## src/rtl/seq_det_pkg.sv

```systemverilog
// Shared encodings for the 1011 sequence-detect controller.
package seq_det_pkg;

  // Controller FSM encoding
  localparam logic [0:0] ST_IDLE  = 1'b0;
  localparam logic [0:0] ST_SHIFT = 1'b1;

  // Detector encoding: Sn = n leading pattern bits seen so far
  localparam logic [1:0] DS_S0 = 2'd0;
  localparam logic [1:0] DS_S1 = 2'd1;
  localparam logic [1:0] DS_S2 = 2'd2;
  localparam logic [1:0] DS_S3 = 2'd3;

  // Pattern searched for, first received bit in the MSB
  localparam logic [3:0] PATTERN = 4'b1011;

  // Next detector state for one received bit (overlapping matches allowed)
  function automatic logic [1:0] det_next(input logic [1:0] s, input logic b);
    logic [1:0] n;
    n = DS_S0;
    case (s)
      DS_S0:   n = b ? DS_S1 : DS_S0;
      DS_S1:   n = b ? DS_S1 : DS_S2;
      DS_S2:   n = b ? DS_S3 : DS_S0;
      DS_S3:   n = b ? DS_S1 : DS_S2;
      default: n = DS_S0;
    endcase
    return n;
  endfunction

endpackage

```

## src/rtl/seq_1011_core.sv

```systemverilog
// Mealy detector for the pattern 1011; advances only on qualified bits.
//
// state | meaning
// S0    | no useful prefix
// S1    | seen "1"
// S2    | seen "10"
// S3    | seen "101" (a following 1 is a match)
module seq_1011_core
  import seq_det_pkg::*;
(
  input  logic clk,
  input  logic reset,
  input  logic clear,
  input  logic bit_valid,
  input  logic in_bit,
  output logic match
);

  logic [1:0] r_state;

  // Detector state; clear wins so the next bit starts from S0
  always_ff @(posedge clk or posedge reset) begin
    if (reset)          r_state <= DS_S0;
    else if (clear)     r_state <= DS_S0;
    else if (bit_valid) r_state <= det_next(r_state, in_bit);
  end

  assign match = bit_valid & (r_state == DS_S3) & (in_bit == PATTERN[0]);

endmodule

```

## src/rtl/seq_det_ctrl.sv

```systemverilog
// Word-to-bit serializer feeding the 1011 detector, with saturating match
// counter and sticky threshold interrupt.
//
// state | meaning
// IDLE  | no word held, ready whenever enabled
// SHIFT | presenting shreg MSB each enabled cycle; reloads on the last bit
module seq_det_ctrl
  import seq_det_pkg::*;
#(
  parameter int DATA_W = 8,
  parameter int CNT_W  = 8
) (
  input  logic              clk,
  input  logic              reset,
  input  logic              enable,
  input  logic              in_valid,
  input  logic [DATA_W-1:0] in_data,
  output logic              in_ready,
  input  logic              clear_det,
  input  logic              clear_cnt,
  input  logic [CNT_W-1:0]  thresh,
  output logic              busy,
  output logic              match_pulse,
  output logic [CNT_W-1:0]  match_count,
  output logic              irq
);

  localparam int IDX_W = (DATA_W > 1) ? $clog2(DATA_W) : 1;
  localparam logic [IDX_W-1:0] LAST_IDX = IDX_W'(DATA_W - 1);
  localparam logic [CNT_W-1:0] CNT_MAX  = {CNT_W{1'b1}};

  logic [0:0]        r_state;
  logic [DATA_W-1:0] r_shreg;
  logic [IDX_W-1:0]  r_idx;
  logic              r_match_pulse;
  logic [CNT_W-1:0]  r_match_count;
  logic              r_irq;

  logic             w_last;
  logic             w_ready;
  logic             w_load;
  logic             w_bit_valid;
  logic             w_match;
  logic [CNT_W-1:0] w_cnt_inc;

  assign w_last      = (r_state == ST_SHIFT) && (r_idx == LAST_IDX);
  assign w_ready     = enable & ((r_state == ST_IDLE) | w_last);
  assign w_load      = in_valid & w_ready;
  assign w_bit_valid = enable & (r_state == ST_SHIFT);
  assign w_cnt_inc   = r_match_count + 1'b1;

  // Serializer: load on handshake (including the last bit, so no bubble), else shift
  always_ff @(posedge clk or posedge reset) begin
    if (reset) begin
      r_state <= ST_IDLE;
      r_shreg <= '0;
      r_idx   <= '0;
    end else if (enable) begin
      if (w_load) begin
        r_state <= ST_SHIFT;
        r_shreg <= in_data;
        r_idx   <= '0;
      end else if (r_state == ST_SHIFT) begin
        if (w_last) r_state <= ST_IDLE;
        r_shreg <= r_shreg << 1;
        r_idx   <= w_last ? '0 : r_idx + 1'b1;
      end
    end
  end

  seq_1011_core u_core (
    .clk       (clk),
    .reset     (reset),
    .clear     (clear_det),
    .bit_valid (w_bit_valid),
    .in_bit    (r_shreg[DATA_W-1]),
    .match     (w_match)
  );

  // Match pulse, saturating count and sticky irq; clear_cnt beats a match
  always_ff @(posedge clk or posedge reset) begin
    if (reset) begin
      r_match_pulse <= 1'b0;
      r_match_count <= '0;
      r_irq         <= 1'b0;
    end else begin
      r_match_pulse <= w_match;
      if (clear_cnt) begin
        r_match_count <= '0;
        r_irq         <= 1'b0;
      end else if (w_match && (r_match_count != CNT_MAX)) begin
        r_match_count <= w_cnt_inc;
        if ((thresh != '0) && (w_cnt_inc == thresh)) r_irq <= 1'b1;
      end
    end
  end

  assign in_ready    = w_ready;
  assign busy        = (r_state == ST_SHIFT);
  assign match_pulse = r_match_pulse;
  assign match_count = r_match_count;
  assign irq         = r_irq;

endmodule
```

## config.mk

```make
export PLATFORM = asap7
export DESIGN_NAME = seq_det_ctrl
export DESIGN_NICKNAME = d
export VERILOG_FILES = /design/src/rtl/seq_det_pkg.sv /design/src/rtl/seq_1011_core.sv /design/src/rtl/seq_det_ctrl.sv
export SDC_FILE = /design/constraint.sdc
export NUM_CORES = 1
export LEC_CHECK = 0
export BUFFER_PORTS_ARGS = -buffer_cell BUFx2_ASAP7_75t_R
export CORE_MARGIN = 2.5
export CORE_UTILIZATION = 55
export CORNER = TC
export DETAILED_ROUTE_END_ITERATION = 6
export PLACE_DENSITY = 0.85
export SLEW_MARGIN = 0
export SYNTH_ARGS = -nofsm -noshare
export SYNTH_HDL_FRONTEND = slang
export SYNTH_HIERARCHICAL = 1
export SYNTH_MINIMUM_KEEP_SIZE = 0
export SYNTH_SLANG_ARGS = --single-unit
```

## constraint.sdc

```tcl
# times in ps, capacitances in fF
create_clock -name clk -period 720 [get_ports clk]
set_input_delay 72 -clock clk [delete_from_list [all_inputs] [get_ports clk]]
set_output_delay 72 -clock clk [all_outputs]
set_load 3 [all_outputs]
```

==> results_dict.tcl, run 1 <==
set metrics [dict create \
    num_rows 22 \
    p_leak_nw 17.5 \
    hold_viol 0 \
    drt_iter0_markers 51 \
    die_w_um 11.3 \
    dpl.hpwl_um 376 \
    gr-max-usage-layer "M3" \
    synth_area_um2 21.9 \
    num_antenna_cells 0 \
    max_freq_mhz 3200 \
    wire_per_inst_um 1.78 \
    cts_root_buf "BUFx2" \
    p_sw_w 0.0000380 \
    place.gp.congestion 0.521 \
    clkTransAtPathRegs_ps 38 \
    cp-end-kind "register" \
    io_buffers 33 \
    cts_setup_buffers 0 \
    outcome "complete, no violations" \
    min_period_over_period_pct 43.4 \
    die_y_um 11.3 \
    power.density_nw_per_um2 4120 \
    boundaryPins 34 \
    nets 234 \
    combPwrFrac_pct 37.0 \
    n_fill_cell 195 \
    drt_first_pass_iters 3 \
    tns_ps 0 \
    tightest_slew_ps 181 \
    vias 1577 \
    critPathLaunchType "register" \
    fin_cells 255 \
    use_m2_pct 8.22 \
    worst_ep_required_time_ps 754 \
    clock_latency_ps 49 \
    grt_pass1_wl_um 715 \
    gr-usage-m4_pct 1.88 \
    clock-sinks 24 \
    grt-ovfl-total 0 \
    worstPathArrival_ps 346 \
    syn_inst 159 \
    cts_buffer_depth 2 \
    yosys.cell_types.count 32 \
    ys_ff_latch 24 \
    cts_made_buffers 3 \
    cts_max_level 1 \
    switching_share_pct 35.1 \
    area_growth_pct 19.7 \
    cts_resized 0 \
    skew_ps 4.53 \
    synth_seq_area_share_pct 41.5 \
    hp-class "input pin to async pin" \
    final_cell_mix "BUFx2 (36), INVx1 (29), DFFASRHQNx1 (24), TIEHIx1 (24), AO21x1 (14)" \
    crit_fanout 11 \
    grt_pass1_vias 1519 \
    slew_violations 0 \
    p_clk_share_pct 18.9 \
    initial_core_util_pct 59.0 \
    cts_tree "built" \
    grt_use_m3_pct 8.78 \
    ys_warn_count 33 \
    rsz0062_at_grt "no" \
    ant_nets 0 \
    maxCapViolations 0 \
    postSynthAreaPerCell_um2 0.138 \
    postCtsHoldBufs 0 \
    max-slew-margin-rel_pct 43.4 \
    place_inst 251 \
    min_period_ps 312 \
    track_usage_pct 4.41 \
    setup_violations 0 \
    drive_above_1_share_pct 33.6 \
    internal-power_w 0.0000703 \
    core_um2 37.2 \
    crit_type "register to register" \
    viasPerCell 6.18 \
    seqPwrFrac_pct 44.1 \
    drcViolationCount 0 \
    die-area_um2 128 \
    grt_max_degree 23 \
    ir_drop_v 0.00115 \
    layout_commonest_cell "BUFx2" \
    drt-total-wl_um 453 \
]
metrics by stage:
stage	utilization, %	instance area (µm²)	power (W)	worst slack (ps)	hold slack (ps)
after global routing	70.6	26.3	0.000112	399	11.2
after global placement	69.5	25.9	0.0000869	423	68.0
after floorplan	-	22.9	0.0000812	415	56.0
after detailed placement	69.5	25.9	0.0000886	415	69.3
final	70.6	26.3	0.000108	408	15.3
after CTS	70.6	26.3	0.000108	408	13.4
critical path, cell delays in order, from the launching register on:
cell	delay (ps)
DFFASRHQNx1	79
INVx1	34
AND2x2	33
AND4x2	42
OA31x2	53
AO21x1	27
AND3x2	28
layout make-up:
cell class	count	area [µm²]	share of cell area, %
timing repair buffer	33	2.41	9.16
inverter	30	1.33	5.05
multi-input combinational	96	10.7	40.8
tap	44	1.28	4.89
tie	24	1.05	4.00
clock buffer	4	0.394	1.50
sequential	24	9.10	34.6
power by group through the flow:
stage	clock network (W)	registers, W	logic, W
3_3_place_gp	0	0.0000485	0.0000384
6_report	0.0000204	0.0000478	0.0000401
5_1_grt	0.0000220	0.0000481	0.0000419
4_1_cts	0.0000208	0.0000477	0.0000399
3_5_place_dp	0	0.0000489	0.0000397
2_1_floorplan	0	0.0000480	0.0000333
per-layer routing:
layer	vias to the layer above	wire, µm
M5	0	43
M2	849	138
M3	95	220
M6	0	0
M4	25	50
M1	608	-
M7	-	0
Yosys cell counts, drive strengths merged:
master	number	area, µm²
AND3	7	0.642
AOI211	1	0.175
NOR3	1	0.160
DFFASRHQN	24	9.10
OA21	5	0.510
OAI21	3	0.350
XOR2	6	0.962
AND2	4	0.350
OR4	2	0.204
AO32	1	0.117
XNOR2	7	1.14
AO33	1	0.146
OR5	1	0.117
AOI21	4	0.467
AO22	8	1.05
OA211	7	0.816
AND4	2	0.219
OA31	1	0.219
NAND2	5	0.437
AO21	14	1.22
NOR2	9	0.787
BUF	7	0.729
INV	30	1.33
OR3	7	0.612
TIEHI	2	0.0875
path summary, 6_finish.rpt:
path	start	to	slack, ps	depth (start not counted)
worst max register to register	busy	match_count[4]	408	6
max in group asynchronous	reset	r_shreg[1]	622	2
min in group clk	clear_cnt	match_count[7]	28	2
worst max-delay path	busy	match_count[4]	408	6
worst min-delay path	reset	u_core/r_state[0]	15	2
worst min register to register	r_shreg[1]	r_shreg[2]	64	2
cell families after synthesis:
kind of cell,count (synthesis),synth area share (%)
AO/OA/AOI/OAI,45,23.1
buffers and inverters,37,9.37
AND/OR/NAND/NOR,38,16.1
flip-flops,24,41.5
other,2,0.399
XOR/XNOR,13,9.57
sequential cells by signal (all words and copies together), names as in the netlist:
name,cells
busy,1
irq,1
match_count,8
match_pulse,1
r_idx,3
r_shreg,8
u_core/r_state,2
Note: power is estimated with default switching activity, not from simulation.
==> inputs of run 2 (changes only) <==
- CORE_UTILIZATION: 55 -> 50
- PLACE_DENSITY: 0.85 -> 0.81
- clock period: 720 -> 270 ps (I/O delays scaled with it)
==> results_dict.tcl, run 2 (same netlist as run 1, synthesis figures left out) <==
set metrics [dict create \
    outcome "complete, no violations" \
    worst-r2r-setup-slack_ps 10 \
    worst_ep_required_time_ps 306 \
    cpPeakStageDelay_ps 73 \
    rr_startpoint "busy" \
    fin_cells 278 \
    io_buffers 33 \
    rsz0062_at_grt "no" \
    seqPwrFrac_pct 43.5 \
    dr_wl_m3_um 230 \
    crit_type "register to register" \
    clock-sinks 24 \
    wl_m2_um 150 \
    r2r_cells 6 \
    holdPathEnd "u_core/r_state[1]" \
    slew_violations 0 \
    top_layer "M5" \
    tightest_slew_ps 194 \
    place_inst 264 \
    min-delay-start "clear_det" \
    cts_max_level 1 \
    dpl.hpwl_um 387 \
    layout_commonest_cell "BUFx2" \
    num_antenna_cells 0 \
    drt_iter0_markers 32 \
    viasPerCell 6.14 \
    wire_per_inst_um 1.74 \
    setup_violations 0 \
    die-area_um2 135 \
    maxCapViolations 0 \
    grt_max_degree 23 \
    cts_buffer_depth 2 \
    cts_root_buf "BUFx2" \
    power.density_nw_per_um2 10300 \
    min_period_ps 260 \
    fin_ws_ps 9.77 \
    crit_chain "INVx2 -> AND2x4 -> AND4x2 -> OA31x2 -> AO21x1 -> AND3x2" \
    crit_slowest_cell "DFFASRHQNx1" \
    reg2reg_to "match_count[4]" \
    clkTransAtPathRegs_ps 44 \
    max_freq_mhz 3840 \
    ant_nets 0 \
    cts_made_buffers 3 \
    utilization_pct 69.1 \
    clock_latency_ps 51 \
    worstPathArrival_ps 297 \
    track_usage_pct 4.28 \
    m4_length_um 52 \
    drive_above_1_share_pct 40.1 \
    hold_viol 0 \
    ir_drop_v 0.00307 \
    place_ws_ps 14.8 \
    p_clk_share_pct 16.5 \
    cts_resized 0 \
    grt_pass1_vias 1672 \
    boundaryPins 34 \
    nets 255 \
    final_cell_mix "BUFx2 (43), INVx1 (28), DFFASRHQNx1 (24), TIEHIx1 (24)" \
    die_y_um 11.6 \
    die_w_um 11.6 \
    switching_share_pct 36.8 \
    min_period_over_period_pct 96.4 \
    p_sw_w 0.000106 \
    internal-power_w 0.000183 \
    vias 1708 \
    critPathLaunchType "register" \
    drcViolationCount 0 \
    core_um2 40.6 \
    max-slew-margin-rel_pct 39.5 \
    drt_first_pass_iters 3 \
    combPwrFrac_pct 40.0 \
    hp-class "input pin to register" \
    whs_path_depth 3 \
    num_rows 23 \
    place.gp.congestion 0.505 \
    initial_core_util_pct 54.1 \
    skew_ps 4.41 \
    crit_fanout 11 \
    area_growth_pct 27.7 \
    p_leak_nw 20.8 \
    drt-total-wl_um 483 \
    cts_tree "built" \
    cp-end-kind "register" \
    grt-ovfl-total 0 \
    grt_pass1_wl_um 758 \
]
-- run 2: per-layer routing --
metal,global-route usage [%],vias up
M1,-,651
M2,7.83,924
M3,8.56,103
M4,1.79,30
M5,2.79,0
M6,0,0
M7,0,-
-- run 2: worst max-delay path by stage --
| stage | from | end | slack [ps] |
|---|---|---|---|
| 2_1_floorplan | busy | match_count[5] | -16 |
| 3_3_place_gp | busy | match_count[5] | 18 |
| 3_5_place_dp | busy | match_count[4] | 15 |
| 4_1_cts | busy | match_count[4] | 7 |
| 5_1_grt | busy | match_count[4] | 2 |
| 6_report | busy | match_count[4] | 10 |
-- run 2: critical path: cells and delay by family (launching register included) --
kind	cells	cell delay, ps
buffers and inverters	1	14
and+or+nand+nor	3	84
DFF	1	73
AOI/OAI and AO/OA	2	73
-- run 2: power groups by stage --
stage / logic, W / registers [W] / clock network [W]
2_1_floorplan: 0.0000899 / 0.000128 / 0
3_3_place_gp: 0.000110 / 0.000129 / 0
3_5_place_dp: 0.000112 / 0.000129 / 0
4_1_cts: 0.000115 / 0.000126 / 0.0000481
5_1_grt: 0.000121 / 0.000127 / 0.0000497
6_report: 0.000116 / 0.000126 / 0.0000475
-- run 2: final cells by class --
type / instances / area, µm²
fillers: 231 / 12.6
well taps: 46 / 1.34
clock buffers: 3 / 0.219
multi-input cells: 96 / 10.8
inverters: 30 / 1.34
clock inverters: 1 / 0.0729
repair buffers: 54 / 4.14
flip-flops and latches: 24 / 9.10
tie cells: 24 / 1.05
-- run 2: stage by stage --
step           power, W  TNS [ps]  cell area, µm²  hold slack [ps]
5_1_grt        0.000297         0            28.0             2.69
6_report       0.000289         0            28.0             4.72
3_5_place_dp   0.000242         0            27.0             30.2
4_1_cts        0.000289         0            27.7           0.0512
2_1_floorplan  0.000218     -59.4            23.0             11.0
3_3_place_gp   0.000239         0            27.0             29.9
-- run 2: what timing repair did --
action                     4_1_cts  5_1_grt
setup endpoints to repair        0        2
hold buffers                     6        1
hold endpoints to repair         5        2
setup buffers                    0        3
==> inputs of run 3 (changes only) <==
- CAP_MARGIN: default -> 20
- CORE_UTILIZATION: 50 -> 55
- PLACE_DENSITY: 0.81 -> 0.85
- clock period: 270 -> 310 ps (I/O delays scaled with it)
==> results_dict.tcl, run 3 (same netlist as run 1, synthesis figures left out) <==
set metrics [dict create \
    combPwrFrac_pct 39.0 \
    switching_share_pct 36.9 \
    grt-ovfl-total 0 \
    wire_per_inst_um 1.72 \
    grt_pass1_wl_um 731 \
    cts_buffer_depth 2 \
    skew_ps 4.35 \
    ir_drop_v 0.00292 \
    die-area_um2 128 \
    cts_max_level 1 \
    layout_commonest_cell "BUFx2" \
    cts_resized 0 \
    min_period_ps 296 \
    cts_root_buf "BUFx2" \
    drt_iter0_markers 68 \
    clock-sinks 24 \
    hp-class "input pin to async pin" \
    cts_made_buffers 3 \
    tightest_slew_ps 182 \
    power.density_nw_per_um2 9170 \
    power_w 0.000248 \
    hold_viol 0 \
    cts_setup_buffers 0 \
    rr_startpoint "busy" \
    outcome "complete, no violations" \
    dpl.hpwl_um 369 \
    crit_fanout 11 \
    crit_type "register to register" \
    die_y_um 11.3 \
    core_um2 37.2 \
    nets 245 \
    num_rows 22 \
    cp-end-kind "register" \
    p_sw_w 0.0000916 \
    boundaryPins 34 \
    drt-total-wl_um 457 \
    internal-power_w 0.000156 \
    place.gp.congestion 0.512 \
    postCtsHoldBufs 6 \
    clkTransAtPathRegs_ps 43 \
    rsz0062_at_grt "no" \
    place_area_um2 26.3 \
    clock_latency_ps 50 \
    worst_ep_required_time_ps 345 \
    design_area_um2 27.0 \
    drive_above_1_share_pct 36.9 \
    startpoint "busy" \
    grt_pass1_vias 1590 \
    seqPwrFrac_pct 44.6 \
    tns_ps 0 \
    track_usage_pct 4.45 \
    initial_core_util_pct 59.0 \
    viasPerCell 6.10 \
    max-slew-margin-rel_pct 43.2 \
    p_leak_nw 18.8 \
    final_cell_mix "BUFx2 (42), INVx1 (29), DFFASRHQNx1 (24), TIEHIx1 (24), AO21x1 (14)" \
    slew_violations 0 \
    cts_tree "built" \
    utilization_pct 72.6 \
    drt_first_pass_iters 3 \
    ant_nets 0 \
    num_antenna_cells 0 \
    worstPathArrival_ps 331 \
    io_buffers 33 \
    die_w_um 11.3 \
    area_growth_pct 23.2 \
    setup_violations 0 \
    p_clk_share_pct 16.4 \
    vias 1623 \
    min_period_over_period_pct 95.4 \
    drcViolationCount 0 \
    grt_max_degree 23 \
    maxCapViolations 0 \
    max_freq_mhz 3380 \
    critPathLaunchType "register" \
]
-- run 3: metrics by stage --
stage                     std cells  hold slack [ps]  setup slack (ps)
after floorplan                 181             15.0              4.77
after CTS                       266             4.60              15.9
after global routing            266             4.22              7.55
after detailed placement        256             34.4              23.5
after global placement          256             33.6              30.1
final                           266             5.94              14.4
-- run 3: area by class of cell --
| cell class | instances | area, µm² |
|---|---|---|
| clock buffers | 3 | 0.219 |
| well taps | 44 | 1.28 |
| inverters | 30 | 1.33 |
| flip-flops and latches | 24 | 9.10 |
| fillers | 200 | 10.2 |
| multi-input cells | 96 | 10.7 |
| repair buffers | 44 | 3.28 |
| clock inverters | 1 | 0.0729 |
| tie cells | 24 | 1.05 |
-- run 3: worst paths after layout --
| path | endpoint | slack (ps) | cells after the start |
|---|---|---|---|
| hold / removal | u_core/r_state[0] | 6 | 4 |
| hold reg to reg | r_shreg[7] | 64 | 2 |
| max in group asynchronous | r_shreg[5] | 239 | 3 |
| setup reg to reg | match_count[5] | 14 | 6 |
| min in group clk | busy | 8 | 2 |
| setup / recovery | match_count[5] | 14 | 6 |
-- run 3: metal layers --
layer  routed length (µm)  track usage (%)  vias to the layer above
M4                     43             1.82                       27
M5                     40             2.58                        0
M6                      0                0                        0
M2                    148             8.35                      876
M7                      0                0                        -
M3                    224             9.03                       89
M1                      -                -                      631
-- run 3: critical path: stages, from the launching register on --
cell	delay, ps
DFFASRHQNx1	80
INVx1	20
AND2x2	28
AND4x2	43
OA31x2	53
AO21x1	27
AND3x2	27
-- run 3: power by group through the flow --
stage / combinational (W) / clock, W / sequential (W)
final: 0.0000967 / 0.0000407 / 0.000111
after global routing: 0.000101 / 0.0000430 / 0.000111
after CTS: 0.0000962 / 0.0000410 / 0.000110
after detailed placement: 0.0000942 / 0 / 0.000113
after global placement: 0.0000916 / 0 / 0.000112
after floorplan: 0.0000772 / 0 / 0.000111
